`src/rtl/dp_pkg.sv`:
```
// Shared types for the bus datapath sequencer: opcodes, sequencer states and opcode width.
package dp_pkg;

   localparam int OPW = 3;

   typedef enum logic [OPW-1:0] {
      OP_ADD  = 3'b000,
      OP_SUB  = 3'b001,
      OP_AND  = 3'b010,
      OP_OR   = 3'b011,
      OP_LOAD = 3'b100
   } op_e;

   typedef enum logic [1:0] {
      S_IDLE    = 2'd0,
      S_FETCH_A = 2'd1,
      S_EXEC    = 2'd2,
      S_WB      = 2'd3
   } state_e;

   // Codes 101..111 run the sequence but must not commit anything.
   function automatic logic op_reserved(input logic [OPW-1:0] op);
      return (op > OP_LOAD);
   endfunction

endpackage

```
`src/rtl/dp_alu.sv`:
```
// Combinational ALU for bus_dp_seq: ADD, SUB (carry = no-borrow), AND, OR, LOAD (pass B).
module dp_alu
   import dp_pkg::*;
#(
   parameter int WIDTH = 8
) (
   input  logic [WIDTH-1:0] i_a,
   input  logic [WIDTH-1:0] i_b,
   input  logic [OPW-1:0]   i_op,
   output logic [WIDTH-1:0] o_y,
   output logic             o_c
);

   logic [WIDTH:0] w_add;
   logic [WIDTH:0] w_sub;

   assign w_add = {1'b0, i_a} + {1'b0, i_b};
   // Two's-complement subtract; the carry-out is set exactly when a >= b.
   assign w_sub = {1'b0, i_a} + {1'b0, ~i_b} + {{WIDTH{1'b0}}, 1'b1};

   always_comb begin
      o_y = '0;
      o_c = 1'b0;
      case (i_op)
         OP_ADD: begin
            o_y = w_add[WIDTH-1:0];
            o_c = w_add[WIDTH];
         end
         OP_SUB: begin
            o_y = w_sub[WIDTH-1:0];
            o_c = w_sub[WIDTH];
         end
         OP_AND:  o_y = i_a & i_b;
         OP_OR:   o_y = i_a | i_b;
         OP_LOAD: o_y = i_b;
         default: begin
            o_y = '0;
            o_c = 1'b0;
         end
      endcase
   end

endmodule

```
`src/rtl/bus_dp_seq.sv`:
```
// Bus-based datapath with a fetch/execute/write-back micro-sequencer.
// Optional flag registers are built only when DP_FLAGS_EN is defined.
//
// state     | meaning
// S_IDLE    | ready for a new op; done pulses here after write-back
// S_FETCH_A | bus = reg[src_a], captured into Y
// S_EXEC    | bus = imm or reg[src_b], Z <= ALU(Y, bus)
// S_WB      | bus = Z, commit to reg[dst], result and flags
module bus_dp_seq
   import dp_pkg::*;
#(
   parameter int WIDTH = 8,
   parameter int NREGS = 4,
   localparam int AW   = $clog2(NREGS)
) (
   input  logic             i_clock,
   input  logic             i_clear,
   input  logic             i_op_valid,
   output logic             o_op_ready,
   input  logic [OPW-1:0]   i_op_code,
   input  logic             i_op_imm_sel,
   input  logic [AW-1:0]    i_op_src_a,
   input  logic [AW-1:0]    i_op_src_b,
   input  logic [AW-1:0]    i_op_dst,
   input  logic [WIDTH-1:0] i_op_imm,
   output logic             o_done,
   output logic [WIDTH-1:0] o_result,
   output logic             o_flag_c,
   output logic             o_flag_z,
   input  logic [AW-1:0]    i_rd_addr,
   output logic [WIDTH-1:0] o_rd_data
);

   state_e           r_state;
   state_e           w_next;

   logic [OPW-1:0]   r_ir_op;
   logic             r_ir_imm_sel;
   logic [AW-1:0]    r_ir_src_a;
   logic [AW-1:0]    r_ir_src_b;
   logic [AW-1:0]    r_ir_dst;
   logic [WIDTH-1:0] r_ir_imm;

   logic [WIDTH-1:0] r_regs [NREGS];
   logic [WIDTH-1:0] r_y;
   logic [WIDTH-1:0] r_z;
   logic [WIDTH-1:0] r_result;
   logic             r_done;

   logic [WIDTH-1:0] w_bus;
   logic [WIDTH-1:0] w_alu_y;
   logic             w_alu_c;
   logic             w_accept;
   logic             w_commit;

   assign w_accept = (r_state == S_IDLE) && i_op_valid;
   assign w_commit = (r_state == S_WB) && !op_reserved(r_ir_op);

   always_ff @(posedge i_clock or negedge i_clear) begin
      if (!i_clear) r_state <= S_IDLE;
      else          r_state <= w_next;
   end

   always_comb begin
      w_next = r_state;
      case (r_state)
         S_IDLE:    if (w_accept) w_next = S_FETCH_A;
         S_FETCH_A: w_next = S_EXEC;
         S_EXEC:    w_next = S_WB;
         S_WB:      w_next = S_IDLE;
         default:   w_next = S_IDLE;
      endcase
   end

   always_ff @(posedge i_clock or negedge i_clear) begin
      if (!i_clear) begin
         r_ir_op      <= '0;
         r_ir_imm_sel <= 1'b0;
         r_ir_src_a   <= '0;
         r_ir_src_b   <= '0;
         r_ir_dst     <= '0;
         r_ir_imm     <= '0;
      end else if (w_accept) begin
         r_ir_op      <= i_op_code;
         r_ir_imm_sel <= i_op_imm_sel;
         r_ir_src_a   <= i_op_src_a;
         r_ir_src_b   <= i_op_src_b;
         r_ir_dst     <= i_op_dst;
         r_ir_imm     <= i_op_imm;
      end
   end

   // Single shared bus; LOAD always takes the immediate regardless of imm_sel.
   always_comb begin
      w_bus = '0;
      case (r_state)
         S_FETCH_A: w_bus = r_regs[r_ir_src_a];
         S_EXEC:    w_bus = (r_ir_imm_sel || (r_ir_op == OP_LOAD)) ? r_ir_imm
                                                                   : r_regs[r_ir_src_b];
         S_WB:      w_bus = r_z;
         default:   w_bus = '0;
      endcase
   end

   dp_alu #(.WIDTH(WIDTH)) u_alu (
      .i_a  (r_y),
      .i_b  (w_bus),
      .i_op (r_ir_op),
      .o_y  (w_alu_y),
      .o_c  (w_alu_c)
   );

   always_ff @(posedge i_clock or negedge i_clear) begin
      if (!i_clear) begin
         for (int i = 0; i < NREGS; i++) r_regs[i] <= '0;
         r_y      <= '0;
         r_z      <= '0;
         r_result <= '0;
         r_done   <= 1'b0;
      end else begin
         r_done <= (r_state == S_WB);
         if (r_state == S_FETCH_A) r_y <= w_bus;
         if (r_state == S_EXEC)    r_z <= w_alu_y;
         if (w_commit) begin
            r_regs[r_ir_dst] <= w_bus;
            r_result         <= w_bus;
         end
      end
   end

`ifdef DP_FLAGS_EN
   logic r_zc;
   logic r_flag_c;
   logic r_flag_z;

   always_ff @(posedge i_clock or negedge i_clear) begin
      if (!i_clear) begin
         r_zc     <= 1'b0;
         r_flag_c <= 1'b0;
         r_flag_z <= 1'b0;
      end else begin
         if (r_state == S_EXEC) r_zc <= w_alu_c;
         if (w_commit) begin
            r_flag_c <= r_zc;
            r_flag_z <= (r_z == '0);
         end
      end
   end

   assign o_flag_c = r_flag_c;
   assign o_flag_z = r_flag_z;
`else
   logic w_unused_c;
   assign w_unused_c = w_alu_c;
   assign o_flag_c   = 1'b0;
   assign o_flag_z   = 1'b0;
`endif

   assign o_op_ready = (r_state == S_IDLE);
   assign o_done     = r_done;
   assign o_result   = r_result;
   assign o_rd_data  = r_regs[i_rd_addr];

endmodule

```
`config.mk`:
```
export PLATFORM = asap7
export DESIGN_NAME = bus_dp_seq
export DESIGN_NICKNAME = d
export VERILOG_FILES = /design/src/rtl/dp_pkg.sv /design/src/rtl/dp_alu.sv /design/src/rtl/bus_dp_seq.sv
export SDC_FILE = /design/constraint.sdc
export NUM_CORES = 1
export LEC_CHECK = 0
export ABC_AREA = 1
export BUFFER_PORTS_ARGS = -buffer_cell BUFx2_ASAP7_75t_R
export CORE_MARGIN = 1
export CORE_UTILIZATION = 61
export CORNER = BC
export DETAILED_ROUTE_END_ITERATION = 8
export PLACE_DENSITY_LB_ADDON = 0.3
export REMOVE_ABC_BUFFERS = 1
export SLEW_MARGIN = 20
export SYNTH_ARGS = -nofsm -noshare
export SYNTH_HDL_FRONTEND = slang
export SYNTH_SLANG_ARGS = --single-unit
```
`constraint.sdc`:
```
# times in ps, capacitances in fF
create_clock -name i_clock -period 510 [get_ports i_clock]
set_clock_uncertainty 20 [all_clocks]
set_input_delay 76.5 -clock i_clock [delete_from_list [all_inputs] [get_ports i_clock]]
set_output_delay 76.5 -clock i_clock [all_outputs]
set_load 2 [all_outputs]
```
* Yosys cells after proc, flatten, opt, wreduce, memory -nomap -nowiden *
Index checks and enable logic that the tools add are counted.

storage, ports and cells
  bits in registers = 77
  input port bits = 23
  word-level logic and storage cells = 63

cells by class
  add/subtract/negate cells = 3
  magnitude comparators = 6
  reduce and logical (&&, ||, !) cells = 7
  eq/ne operators = 8
  bitwise gates (word level) = 7
  mux-type cells = 17

operators with widths
  cell                                                        number
  two-way mux 8 bit                                           8
  binary-select mux 8 bit (select 2 bit)                      3
  case mux 8 bit (5 select lines)                             1
  bitwise mux 32 bit                                          1
  case mux 8 bit (3 select lines)                             1
  adder 8 bit                                                 2
  demux 8 bit (select 2 bit)                                  1
  greater-or-equal comparator 3 bit, second input constant    4
  NOT 2 -> 3 bit                                              4
  adder 8 x 1 -> 8 bit, second input constant                 1
  bitwise AND 8 bit                                           1
  NOT 8 bit                                                   1
  bitwise OR 8 bit                                            1
  case mux 2 bit (4 select lines)                             1
  == test 3 x 2 -> 1 bit, second input constant               2
  == test 2 bit, second input constant                        2
  == test 3 x 1 -> 1 bit, second input constant               1
  == test 3 bit, second input constant                        1
  greater-than comparator 3 bit, second input constant        1
  logical AND 1 bit                                           3
  logical NOT 3 bit                                           1
  less-than comparator 3 x 1 -> 1 bit, second input constant  1
  == test 2 x 1 -> 1 bit, second input constant               1
  logical NOT 2 bit                                           1
  4 further kinds                                             4

* Logic depth before layout (Yosys ltp) *
Gate-level depths: netlist of the first run.

  depth in word-level cells = 10
  mapped depth = 19
  depth with buffers taken out = 19

* Modules after synthesis *
From an unflattened synthesis of the first run, not the netlist that was laid out.

second synthesis, totals
  cells, all modules = 668
  area total of the unflattened synthesis = 86.795 um^2

by module, submodules not included
  module      sequential area each (um^2)  cells each  instances  area each (um^2)
  bus_dp_seq  29.189                       504         1          70.159
  dp_alu      0.000                        164         1          16.636

* Least setup slack after synthesis of the first run *
No wires, ideal clock.

  path kind = register to register
  from = register r_ir_src_a[0]
  to = register r_z[7]
  library setup time = 15.0 ps
  path buffers = 3
  slack = 122.6 ps
  stages on the path, launching flop included = 18
  clock period less this slack = 387.4 ps
  required time = 475.0 ps
  arrival = 352.4 ps
  cells stage by stage = DFFASRHQNx1 BUFx3 BUFx3 OA21x2 AO221x1 OA21x2 OA21x2 BUFx2 FAx1 INVx1 FAx1 INVx1 MAJx2 AOI21x1 OAI21x1 AOI21x1 AOI21x1 AOI21x1

on the way
  cells in the longest elaborated chain, start to end = 9
  elaborated cells on any way between the ends = 12
  those cells by class = add/sub: 3; mux: 5; bitwise: 4

RTL lines
  what                                                     line               RTL
  from (decl)                                              bus_dp_seq.sv:39   logic [AW-1:0] r_ir_src_a;
  from (signal assigned)                                   bus_dp_seq.sv:86   r_ir_src_a <= i_op_src_a;
  NOT 2 -> 3 bit (implied by the code) *                   bus_dp_seq.sv:97   S_FETCH_A: w_bus = r_regs[r_ir_src_a];
  binary-select mux 8 bit (select 2 bit) *                 bus_dp_seq.sv:97
  two-way mux 8 bit (implied by the code) * (2 in series)  bus_dp_seq.sv:97
  case mux 8 bit (3 select lines) *                        bus_dp_seq.sv:96   case (r_state)
  NOT 8 bit                                                dp_alu.sv:19       assign w_sub = {1'b0, i_a} + {1'b0, ~i_b} + {{WIDTH{1'b0}}, 1'b1};
  adder 8 bit                                              dp_alu.sv:19
  adder 8 x 1 -> 8 bit                                     dp_alu.sv:19
  case mux 8 bit (5 select lines) *                        dp_alu.sv:24       case (i_op)
  to (signal assigned)                                     bus_dp_seq.sv:123  if (r_state == S_EXEC) r_z <= w_alu_y;
  to (decl)                                                bus_dp_seq.sv:46   logic [WIDTH-1:0] r_z;

Mark *: on every way between the ends. The rest lies on a longest branch, timed or not. The select of a mux whose other input is x is not followed.
A chain may end at the register's enable or synchronous reset.

* Worst setup path after layout of the first run *
  from = register r_ir_src_b[0]
  to = register r_z[7]

on the way
  cells in the longest elaborated chain, start to end = 10
  elaborated cells on any way between the ends = 13
  those cells by class = add/sub: 3; mux: 6; bitwise: 4

RTL lines
  what                                                     line              RTL
  from (decl)                                              bus_dp_seq.sv:40  logic [AW-1:0] r_ir_src_b;
  from (signal assigned)                                   bus_dp_seq.sv:87  r_ir_src_b <= i_op_src_b;
  NOT 2 -> 3 bit (implied by the code) *                   bus_dp_seq.sv:99  : r_regs[r_ir_src_b];
  binary-select mux 8 bit (select 2 bit) *                 bus_dp_seq.sv:99
  two-way mux 8 bit (implied by the code) * (2 in series)  bus_dp_seq.sv:99
  two-way mux 8 bit *                                      bus_dp_seq.sv:98  S_EXEC: w_bus = (r_ir_imm_sel || (r_ir_op == OP_LOAD)) ? r_ir_imm
  case mux 8 bit (3 select lines) *                        bus_dp_seq.sv:96
  NOT 8 bit                                                dp_alu.sv:19
  adder 8 bit                                              dp_alu.sv:19
  adder 8 x 1 -> 8 bit                                     dp_alu.sv:19
  case mux 8 bit (5 select lines) *                        dp_alu.sv:24

Marks and branches as above.

==> results of run 1 <==
-- cells in the mapped netlist, types with 7 or more instances --
| master | count |
|---|---|
| AO21x1_ASAP7_75t_R | 120 |
| NOR2x1_ASAP7_75t_R | 88 |
| DFFASRHQNx1_ASAP7_75t_R | 77 |
| INVx1_ASAP7_75t_R | 68 |
| OAI21x1_ASAP7_75t_R | 43 |
| AOI21x1_ASAP7_75t_R | 37 |
| NAND2x1_ASAP7_75t_R | 37 |
| BUFx2_ASAP7_75t_R | 22 |
| OA21x2_ASAP7_75t_R | 21 |
| AND2x2_ASAP7_75t_R | 15 |
| AND3x1_ASAP7_75t_R | 11 |
| AOI22x1_ASAP7_75t_R | 7 |
| NAND2x2_ASAP7_75t_R | 7 |
-- state kept, by name, summed over array words and instances, names as in the netlist, 3 cells and up --
name	count
r_ir_op	3
r_ir_imm	8
r_y	8
r_z	8
r_regs	32
o_result	8
-- cell type report --
| cell class | instances | share of cell area |
|---|---|---|
| multi-input cells | 426 | 0.497 |
| flip-flops and latches | 77 | 0.336 |
| inverters | 76 | 0.0402 |
| tie cells | 79 | 0.0397 |
| repair buffers | 45 | 0.0386 |
| well taps | 82 | 0.0275 |
| clock buffers | 12 | 0.0173 |
| clock inverters | 4 | 0.00386 |
-- layer usage --
metal	part of all wire	GRT usage
M6	0	0
M5	0.016	0.0233
M7	0	0
M2	0.35	0.265
M4	0.10	0.0203
M3	0.53	0.234
-- path summary, 6_finish.rpt --
kind	cells past startpoint	end	slack, ps
worst min-delay path	2	r_ir_src_b[0]	19
worst max-delay path	16	r_z[7]	97
worst max register to register	16	r_z[7]	97
min in group asynchronous	1	r_ir_op[0]	24
worst min register to register	1	r_z[3]	20
max in group asynchronous	2	r_regs[14]	350
-- cells by family after synthesis --
kind of cell	synth area share
compound gates	0.317
flops	0.370
fa+ha+maj	0.0120
simple gates	0.206
buf+inv	0.0820
other cells	0.00111
xor+xnor	0.0122
-- per-stage QoR --
stage | power [mW] | hold WS [ps] | area [um2]
after floorplan | 1.50 | 18.0 | 79.4
after global placement | 1.64 | 20.4 | 85.1
after detailed placement | 1.66 | 20.4 | 85.1
after CTS | 1.82 | 18.8 | 86.9
after global routing | 1.88 | 17.5 | 86.9
final | 1.82 | 19.4 | 86.9
-- power by group through the flow --
stage / Combinational, mW / Clock [mW] / Sequential, mW
6_report: 1.17 / 0.161 / 0.485
4_1_cts: 1.17 / 0.162 / 0.484
5_1_grt: 1.22 / 0.169 / 0.492
3_3_place_gp: 1.15 / 0 / 0.488
2_1_floorplan: 1.01 / 0 / 0.495
3_5_place_dp: 1.16 / 0 / 0.490
==> results.txt, run 1 <==
The overall routing resource usage is 0.111. The count of pins over their slew limit came out at 0. The worst setup path is captured at a register. The most critical setup path has its startpoint at r_ir_src_b[0].

Leaving out fill and tap cells, the most frequent cell in the layout is AO21x1_ASAP7_75t_R. The initialized floorplan defines 41 standard-cell rows. Using the TritonRoute via totals, the vias-per-cell ratio works out to 7.05.

In this design, the critical path's most frequently occurring cell is AOI21x1_ASAP7_75t_R. The final number of setup-violating endpoints is 0. The critical path goes through BUFx3 > INVx2 > AO21x1 > AO21x1 > AND3x1 > OA21x2 > FAx1 > INVx1 > FAx1 > INVx1 > MAJx2 > AOI21x1 > OAI21x1 > AOI21x1 > AOI21x1 > AOI21x1. The max-slew headroom at the worst pin came out at 0.292.

Summed over all instances, the cell type with the most area after synthesis is DFFASRHQNx1_ASAP7_75t_R. Of the total power, the share spent switching nets is 0.502. The clock tree synthesis step divided the H-tree into 3 levels. The M2 routed wirelength after detailed routing is 552 um. The total overflow reported by the global router came out at 0. STA classifies the critical path startpoint as a register.

The share of total power dissipated in the clock network is 0.089. The pre-CTS setup slack is roughly 110 ps. In this run, post-CTS repair resized a total of 0 instances.

The length of routed M4 wiring is around 160 um. The total net switching power came out at 0.913 mW. In the layout the commonest cells are AO21x1_ASAP7_75t_R (120), NOR2x1_ASAP7_75t_R (88), DFFASRHQNx1_ASAP7_75t_R (77), TIEHIx1_ASAP7_75t_R (77), INVx1_ASAP7_75t_R (68). The most used flip-flop cell after synthesis is DFFASRHQNx1_ASAP7_75t_R.

The worst hold path belongs to the class input pin to register. In this run, the number of DRC markers left after iteration 0 of detailed routing was 190. The critical path is of the register to register type. The highest clock rate came out at 2420 MHz.

The fraction of synthesis flops using an asynchronous set or reset pin came out at 1.00. The multi-input gate area in the final layout came out at about 43 um2. The antenna diode count came out at 0. On the worst path, the slowest cell contributes a delay of between 40 and 50 ps. The mean post-synth cell area came out at 0.128 um2. The largest buffer count on any clock path is 2. The height of the die is 13.4 um. The count of distinct cell types in the synthesized netlist came out at 37. The die outline area came out at roughly 180 um2. The critical path required time came out at 525 ps. The startpoint of the worst register-to-register path is r_ir_src_b[0].

The wire length of the first global-routing pass is 2.59 mm. The horizontal extent of the die is 13.4 um. At the later pin of the worst-skew pair, clock insertion delay measures ~48 ps.

The final hold violation count is 0. The post-synthesis instance total came out at about 600. The number of buffers created by CTS is 9. The number of buffers inserted to repair setup after CTS is 0. The worst-case IR drop observed on VDD is 5140 uV. The weighted congestion at the end of routability-driven global placement came out at 0.603. The filler cells instantiated in the layout total 675.

The finished layout holds 801 standard cells, fillers aside. The wire length on M3 is between 800 and 900 um. The antenna violation net count after detailed routing came out at 0. For this design, the slowest cell found on the critical path is DFFASRHQNx1_ASAP7_75t_R. In this run the power density over the cells is 20900 nW/um2.

After synthesis the netlist holds a flip-flop and latch count of just under 80. The pin count of the biggest net entering global routing came out at 44. The remaining routing DRC violations came out at 0. For this run, the number of Yosys warnings is 1.

The clock transition at the registers of the reported paths is 19 ps. At the end of the flow the core is filled with cells to 0.693. The number of hold buffers added after CTS is 0. The area of the core came out at roughly 130 um2. The total leakage power is 40.9 nW.

The routed wire length is around 1.6 mm. The detailed-route via count came out at roughly 5600. 43 I/O pins were placed. The startpoint identified for the worst hold timing path is i_op_src_b[0]. The part of the total power dissipated in sequential elements came out at 0.267. The initial core utilization came out at 0.629.

The cell chosen for the clock root is BUFx4_ASAP7_75t_R. The cell-internal power is 0.907 mW. The worst setup margin came out at 97.4 ps.

The average routed wire per standard cell is 1.95 um. The via count of the first global-routing pass came to 5237. The share of post-route cells with drive strength above 1 came out at 0.182.

The setup TNS is 0 ps. The number of placed instances with taps included is 785. The share of total power dissipated in combinational logic is 0.645.

The area fraction of the dominant cell type after synthesis came out at 0.370. The TritonCTS clock tree is done. Setup repair after global routing left no endpoint under its margin. Of the available clock period, the critical path in the final layout requires 0.809. At the pin with the least slew margin, the transition time is 227 ps. The number of buffers and inverters on the critical path came out at 4.

In this run the cell area of the synthesized design comes to about 80 um2. The smallest clock period supported by the final layout is computed as 413 ps. The kind of cell with the highest combined delay along the critical path is compound AO/OA/AOI/OAI gates. The post-DP HPWL came out at between 1 and 1.5 mm. The number of sinks handled by clock tree synthesis is 77. The sequential fraction of the synthesis area is 0.370. The top fanout value on the critical path came out at 20. The number of iterations in the first detailed-routing pass came out at 6.

The reported max-cap violation count came out at 0. The arrival time at the worst endpoint is around 430 ps. The run finished with clean final reports.

Input and output buffers added on the ports amount to 40. Sorting the synthesized cells by area gives the leading types as DFFASRHQNx1_ASAP7_75t_R (37%), AO21x1_ASAP7_75t_R (13%), NOR2x1_ASAP7_75t_R (9.7%). The net count of the finished layout is about 740.

Compared with the post-synthesis result, the final layout area differs by 10.1%. In the final layout, flip-flops and latches occupy approximately 29 um2.
Power figures use the tool's default switching activity.
==> inputs of run 2 (changes only) <==
--- a/config.mk
+++ b/config.mk
@@ -8,7 +8,7 @@
 export ABC_AREA = 1
 export BUFFER_PORTS_ARGS = -buffer_cell BUFx2_ASAP7_75t_R
 export CORE_MARGIN = 1
-export CORE_UTILIZATION = 61
+export CORE_UTILIZATION = 55
 export CORNER = BC
 export DETAILED_ROUTE_END_ITERATION = 8
 export PLACE_DENSITY_LB_ADDON = 0.3
==> constraint.sdc (replaced) <==
# times in ps, capacitances in fF
create_clock -name i_clock -period 335 [get_ports i_clock]
set_clock_uncertainty 20 [all_clocks]
set_input_delay 50.25 -clock i_clock [delete_from_list [all_inputs] [get_ports i_clock]]
set_output_delay 50.25 -clock i_clock [all_outputs]
set_load 2 [all_outputs]
==> run 2 against run 1 <==
The flow now finishes with violations (negative setup slack); setup slack lost 110 ps; largest cell class unchanged; total power grew 69%; sequential share of layout area shrank 2.7 points; highest routed layer unchanged; die area grew 9.2%; global-route usage grew 0.14 points; sequential cell count is the same; critical endpoint is now r_z[5]; largest power group unchanged; non-clock buffer count grew 83.
==> results.txt, run 2 (synthesis gave the netlist of run 1 again) <==
The top fanout value on the critical path is 4. In this run the worst hold path is classified as input pin to asynchronous set/reset pin. The max-slew headroom at the worst pin came out at 0.557. Data on the critical path is required at its endpoint by 350 ps.

The reported max-cap violation count is 0. The pin slew with the least headroom to its limit is 142 ps. The share of the cycle needed by the critical path after routing came out at 1.03.

Relative to the synthesized area, the layout overhead comes to 19.9%. The number of sinks handled by clock tree synthesis came out at 77. The setup TNS came out at -19.5 ps. The detailed-route via count came out at between 6000 and 7000.

The weighted congestion at the end of routability-driven global placement is between 0.5 and 0.6. The worst setup path is launched from a register. The part of the power in combinational logic came out at 0.690. Cell internal power was estimated by the tool at roughly 1.6 mW. The type of the worst setup path is register to register.

43 I/O pins were placed. Once detail routing completed, the nets flagged for antenna violations numbered 0. The CTS H-tree depth came out at 3. The number of nets in the layout is 824. In this run the static leakage power is 48.0 nW. The final hold violation count was 0. In this design, the largest share of critical-path delay is due to simple AND/OR/NAND/NOR gates. The routed wire length is 1.73 mm. The most critical setup path has its startpoint at r_ir_op[0]. Prior to clock tree synthesis, the placed netlist has a worst setup slack of -8.15 ps. Using the TritonRoute via totals, the vias-per-cell ratio works out to 6.91. The post-DP HPWL is about 1.3 mm.

TritonCTS built the clock tree. Of the total power, registers draw 0.236. The iteration-0 DRC count of the detailed router came out at 136. The most common cell after layout, fill and taps aside is AO21x1_ASAP7_75t_R. The finished layout cell area came out at 94.7 um2. The die outline area is slightly below 200 um2. In this run the critical register-to-register path is launched from r_ir_op[0].

In this run the clock root is driven by a BUFx4_ASAP7_75t_R. The die is 14.0 um tall. The highest clock rate came out at 2910 MHz. For this design the ratio of total power to cell area is 32600 nW/um2. The clock insertion delay at the later pin of the skew report is 49 ps. The first global-routing pass estimated 2.78 mm of wire. The worst setup margin came out at -8.49 ps. In this run the horizontal extent of the chip is 14.0 um. Dividing the detail-routed wire length by the instance count gives 1.95 um.

The clock transition at the registers of the reported paths came out at 19 ps. The total area inside the core boundary comes to 142 um2. The arrival time at the worst endpoint is 358 ps. The count of input and output buffers is 40. The register with the highest flop count is r_regs.

The final reports fail on negative setup slack. The number of flip-flops in the largest register is 32. The number of buffers and inverters on the critical path is 3. The largest vdd supply drop is 7730 uV. The slowest stage of the critical path is the DFFASRHQNx1_ASAP7_75t_R cell. Summing internal, switching and leakage power gives 3.08 mW.

The via count of the first global-routing pass came to 5630. The final number of setup-violating endpoints came out at 4. In the layout the commonest cells are AO21x1_ASAP7_75t_R (120), NOR2x1_ASAP7_75t_R (86), DFFASRHQNx1_ASAP7_75t_R (77), TIEHIx1_ASAP7_75t_R (77), INVx1_ASAP7_75t_R (65). In the global route stage, overall resource usage came out at 0.113. The flow ran to the end, but the final reports show violations. The smallest clock period supported by the final layout is computed as roughly 340 ps. The signal on the critical path passes through NAND2x2 > OAI21x1 > AO21x1 > AO21x1 > AND2x4 > NOR2x2 > INVx2 > FAx1 > INVx1 > FAx1 > INVx1 > NOR3x2 > NOR2x1 > XOR2x2 > AOI21x1 > AOI21x1. The total net switching power is 1.49 mW. The count of pins over their slew limit is 0.

Of the total power, the share spent switching nets is 0.481. The total overflow reported by the global router is 0. The endpoint type of the worst setup path is a register.

For this run, the detailed router's first-pass iteration total came to 4. The share of post-route cells with drive strength above 1 came out at 0.277. For this configuration, the core starts out at a cell density of 0.557. The repair_antennas step left the layout with diodes totalling 0. The area after detailed placement came out at 89.7 um2. The number of buffers created by CTS came out at 9. The pin count of the biggest net entering global routing came out at 41.

In this design, the stage delay of the slowest critical-path cell is 59 ps. Of the total power, the clock network draws 0.073. Setup repair after global routing could not meet its margin everywhere. The remaining routing DRC violations is 0. The largest buffer count on any clock path came out at 2. The number of core rows is 44.
==> run 2: cell count changes in the layout (fill, tap and decap cells not counted), sizes merged <==
cell,change
INV,-1
BUF,+84
==> run 2: area by class of cell <==
type / count / area, um2
repair buffers: 128 / 10.6
inverters: 76 / 3.59
fillers: 731 / 47.1
multi-input cells: 426 / 43.6
clock buffers: 13 / 1.41
clock inverters: 3 / 0.233
well taps: 88 / 2.57
tie cells: 79 / 3.46
flip-flops and latches: 77 / 29.2
==> run 2: what timing repair did <==
| item | CTS | global route |
|---|---|---|
| pin swaps | 6 | 32 |
| hold endpoints to repair | 19 | 1 |
| hold buffers | 19 | 1 |
| endpoints found under the setup margin | 3 | 6 |
| resized for setup | 5 | 12 |
| setup buffers | 5 | 11 |
==> run 2: stage by stage <==
step	utilization	instances	hold WS, ps
after CTS	0.659	880	3.31
after detailed placement	0.633	840	20.9
after global routing	0.668	890	0.604
after global placement	0.633	840	20.1
final	0.668	890	2.83
after floorplan	-	658	13.3
==> run 2: final timing paths <==
kind | endpoint | slack (ps) | depth (start not counted)
hold / removal | r_ir_imm[0] | 3 | 1
min in group i_clock | r_ir_dst[0] | 4 | 3
setup / recovery | r_z[5] | -8 | 16
max in group asynchronous | r_regs[2] | 212 | 2
setup reg to reg | r_z[5] | -8 | 16
hold reg to reg | r_z[3] | 21 | 1
==> run 2: worst reg2reg max path: stages, from the launching register on <==
cell	delay [ps]
DFFASRHQNx1_ASAP7_75t_R	59
NAND2x2_ASAP7_75t_R	18
OAI21x1_ASAP7_75t_R	12
AO21x1_ASAP7_75t_R	19
AO21x1_ASAP7_75t_R	17
AND2x4_ASAP7_75t_R	18
NOR2x2_ASAP7_75t_R	9
INVx2_ASAP7_75t_R	8
FAx1_ASAP7_75t_R	19
INVx1_ASAP7_75t_R	16
FAx1_ASAP7_75t_R	24
INVx1_ASAP7_75t_R	22
NOR3x2_ASAP7_75t_R	15
NOR2x1_ASAP7_75t_R	10
XOR2x2_ASAP7_75t_R	25
AOI21x1_ASAP7_75t_R	8
AOI21x1_ASAP7_75t_R	11
==> run 2: power by group through the flow <==
stage,combinational [mW],clock (mW),sequential [mW]
6_report,2.13,0.227,0.729
5_1_grt,2.21,0.239,0.737
4_1_cts,2.06,0.229,0.726
3_5_place_dp,2.03,0,0.734
3_3_place_gp,2.00,0,0.731
2_1_floorplan,1.53,0,0.754
==> run 2: routing by layer <==
| metal | wire length (um) | vias up | GRT usage |
|---|---|---|---|
| M7 | 0 | - | 0 |
| M6 | 0 | 0 | 0 |
| M5 | 51 | 0 | 0.0331 |
| M4 | 176 | 51 | 0.0280 |
| M3 | 905 | 416 | 0.243 |
| M2 | 600 | 3375 | 0.242 |
| M1 | - | 2304 | - |
==> inputs of run 3 (changes only) <==
--- a/config.mk
+++ b/config.mk
@@ -7,6 +7,7 @@
 export LEC_CHECK = 0
 export ABC_AREA = 1
 export BUFFER_PORTS_ARGS = -buffer_cell BUFx2_ASAP7_75t_R
+export CORE_ASPECT_RATIO = 0.7
 export CORE_MARGIN = 1
 export CORE_UTILIZATION = 55
 export CORNER = BC
==> run 3 against run 2 <==
The run still ends with negative setup slack unresolved; non-clock buffer count increased by 7; worst hold slack got worse by 0.35 ps; die area increased by 0.39%; routed wire length increased by 1.8%; clock-buffer cell count decreased by 1; first-iteration DRC count decreased by 2.9%; register-to-register slack about the same; global-route usage decreased by 0.12 points; fmax decreased by 0.42%; setup slack got worse by 1.5 ps; total power increased by 1.3%; critical endpoint is now r_z[7]; largest power group unchanged.
==> results.txt, run 3 (synthesis gave the netlist of run 1 again) <==
The detailed-route via count is 6253. The endpoint identified for the worst register-to-register timing path is r_z[7]. The max-slew headroom at the worst pin is 0.577. The finished layout cell area is about 95 um2.

The number of nets in the layout is between 800 and 900. The worst setup path is captured at a register. The final number of setup-violating endpoints is 4.

The length in cells of the worst reg-to-reg path is 16. After detailed routing, the number of vias per cell comes to 7.10. The final hold violation count is 0. Wire segments on M4 add up to 271 um in the final route. The multi-input gate area in the final layout is 43.3 um2. Dividing the final minimum period by the clock period gives 1.03.

The first global-routing pass estimated 2.83 mm of wire. The via count of the first global-routing pass was 5649. The number of sinks handled by clock tree synthesis came out at 77. The most common cell after layout, fill and taps aside is AO21x1_ASAP7_75t_R.

Summed over all layers, the routed wires come to 1.77 mm. The largest vdd supply drop came out at 9140 uV. The worst setup path is of the register to register kind. The arrival time at the worst endpoint came out at 360 ps. The average routed wire per standard cell came out at 2.00 um. The largest buffer count on any clock path is 2.

Across the whole layout, storage elements account for 29.2 um2. The final reports fail on negative setup slack. The share of post-route cells with drive strength above 1 came out at 0.278. The iteration-0 DRC count of the detailed router came out at 132. Across all register-to-register paths, the minimum setup slack is -10 ps.

The post-DP HPWL is ~1.4 mm. The weighted congestion at the end of routability-driven global placement came out at approximately 0.64. For this run, design rule violations remaining after detail routing come to 0. The M2 routed wirelength after detailed routing came out at 631 um. The number of buffers created by CTS is 9. The number of I/O pins came out at 43. The startpoint of the worst register-to-register path is r_ir_src_a[0]. Setup repair after global routing could not meet its margin everywhere. The top fanout value on the critical path is 7. The top cell types in the final layout, fill and taps aside, are AO21x1_ASAP7_75t_R (120), NOR2x1_ASAP7_75t_R (87), DFFASRHQNx1_ASAP7_75t_R (77), TIEHIx1_ASAP7_75t_R (77), BUFx3_ASAP7_75t_R (73). The clock period minus final worst setup slack is 345 ps.

The pin count of the biggest net entering global routing is slightly above 40. The die outline area came out at 196 um2. The CTS H-tree depth is 3. The height of the die came out at 12.0 um. The worst setup path is launched from a register. After floorplanning, the core was sized to cover between 100 and 150 um2. The antenna diode count is 0. The area after detailed placement is between 90 and 100 um2. TritonCTS built the clock tree. Summed over all cells, the static leakage comes to 47.9 nW. The synthesis-to-finish area growth is 19.7%. Before antenna repair, the detailed router went through 4 iterations. The clock transition at the registers of the reported paths came out at between 20 and 25 ps. The uppermost metal layer occupied by signal nets is M5. The overall routing resource usage came out at 0.112. For hold timing, the worst endpoint is r_ir_src_b[1]. The number of filler cells placed in the layout is between 700 and 800. Dividing total power by cell area gives a power density of 33100 nW/um2.

The worst setup margin came out at -9.94 ps. The count of pins over their slew limit came to 0. The horizontal extent of the die is 16.3 um. For the worst-skew pair, the clock arrives at the later sink with an insertion delay of 50 ps.

The antenna violation net count after detailed routing is 0. The number of flip-flops in the largest register is 32. The cell chosen for the clock root is BUFx4_ASAP7_75t_R.

The min-delay analysis places its worst path in the category input pin to register. The reported max-cap violation count came out at 0. The initial core utilization came out at 0.570.

In the detailed route, the total length drawn on M3 is 839 um. The worst hold path was traced through 3 stages. The flow ran to the end, but the final reports show violations.

The highest clock rate is roughly 2900 MHz. The number of core rows came out at 36. The pin slew with the least headroom to its limit is 135 ps. The total overflow reported by the global router is 0. The register with the most flip-flops in the final layout is r_regs.

Input and output buffers added on the ports amount to 40. The worst hold margin came out at 2.49 ps. The worst hold path begins at i_op_src_b[1]. STA puts the critical path data required time at 350 ps.
run 3: power by group:
part / leakage, nW / internal, mW / total [mW] / switching (mW)
registers: 8.54 / 0.538 / 0.721 / 0.183
clock network: 1.39 / 0.109 / 0.242 / 0.133
logic: 37.9 / 0.981 / 2.16 / 1.18
run 3: per-layer routing:
metal  vias to the layer above  GRT usage
M2                        3426      0.289
M3                         476      0.213
M6                           0          0
M1                        2318          -
M7                           -          0
M4                          33     0.0286
M5                           0     0.0170
run 3: how the worst max path moves through the flow:
stage | from | endpoint | slack [ps] | depth (start not counted)
2_1_floorplan | r_ir_src_b[0] | r_z[7] | -76 | 17
3_3_place_gp | r_ir_src_a[0] | r_z[7] | -3 | 17
3_5_place_dp | r_ir_src_a[0] | r_z[7] | -9 | 17
4_1_cts | r_ir_src_a[0] | r_z[7] | -5 | 17
5_1_grt | r_ir_src_a[0] | r_z[7] | -20 | 16
6_report | r_ir_src_a[0] | r_z[7] | -10 | 16
run 3: timing repair:
| action | 4_1_cts | 5_1_grt |
|---|---|---|
| hold buffers | 19 | 0 |
| hold endpoints to repair | 19 | 0 |
| setup buffers | 10 | 1 |
| resized for setup | 2 | 3 |
| setup endpoints to repair | 4 | 6 |
| pin swaps | 10 | 11 |
run 3: per-stage QoR:
step	setup WS, ps	TNS, ps	instances	total power [mW]	util
after floorplan	-76.5	-348	658	2.29	-
after global placement	-3.26	-3.26	836	2.79	0.651
after detailed placement	-9.38	-14.8	836	2.82	0.651
after CTS	-5.36	-12.0	881	3.11	0.681
after global routing	-20.4	-67.2	881	3.23	0.682
final	-9.94	-24.6	881	3.12	0.682
run 3: cell type report:
cell class | instances | area share
Clock buffer | 12 | 0.0148
Timing Repair Buffer | 135 | 0.118
Tap cell | 72 | 0.0222
Sequential cell | 77 | 0.309
Clock inverter | 4 | 0.00386
Tie cell | 79 | 0.0366
Multi-Input combinational cell | 426 | 0.459
Inverter | 76 | 0.0375
run 3: critical path, stage by stage, from the launching register on:
cell	delay, ps
DFFASRHQNx1_ASAP7_75t_R	51
BUFx3_ASAP7_75t_R	23
BUFx6f_ASAP7_75t_R	15
NAND2x1_ASAP7_75t_R	8
AO221x1_ASAP7_75t_R	23
OA21x2_ASAP7_75t_R	17
OA21x2_ASAP7_75t_R	23
FAx1_ASAP7_75t_R	17
INVx1_ASAP7_75t_R	18
FAx1_ASAP7_75t_R	18
INVx1_ASAP7_75t_R	14
MAJx2_ASAP7_75t_R	20
AOI21x1_ASAP7_75t_R	12
OAI21x1_ASAP7_75t_R	15
OR2x2_ASAP7_75t_R	17
AOI21x1_ASAP7_75t_R	8
AOI21x1_ASAP7_75t_R	9
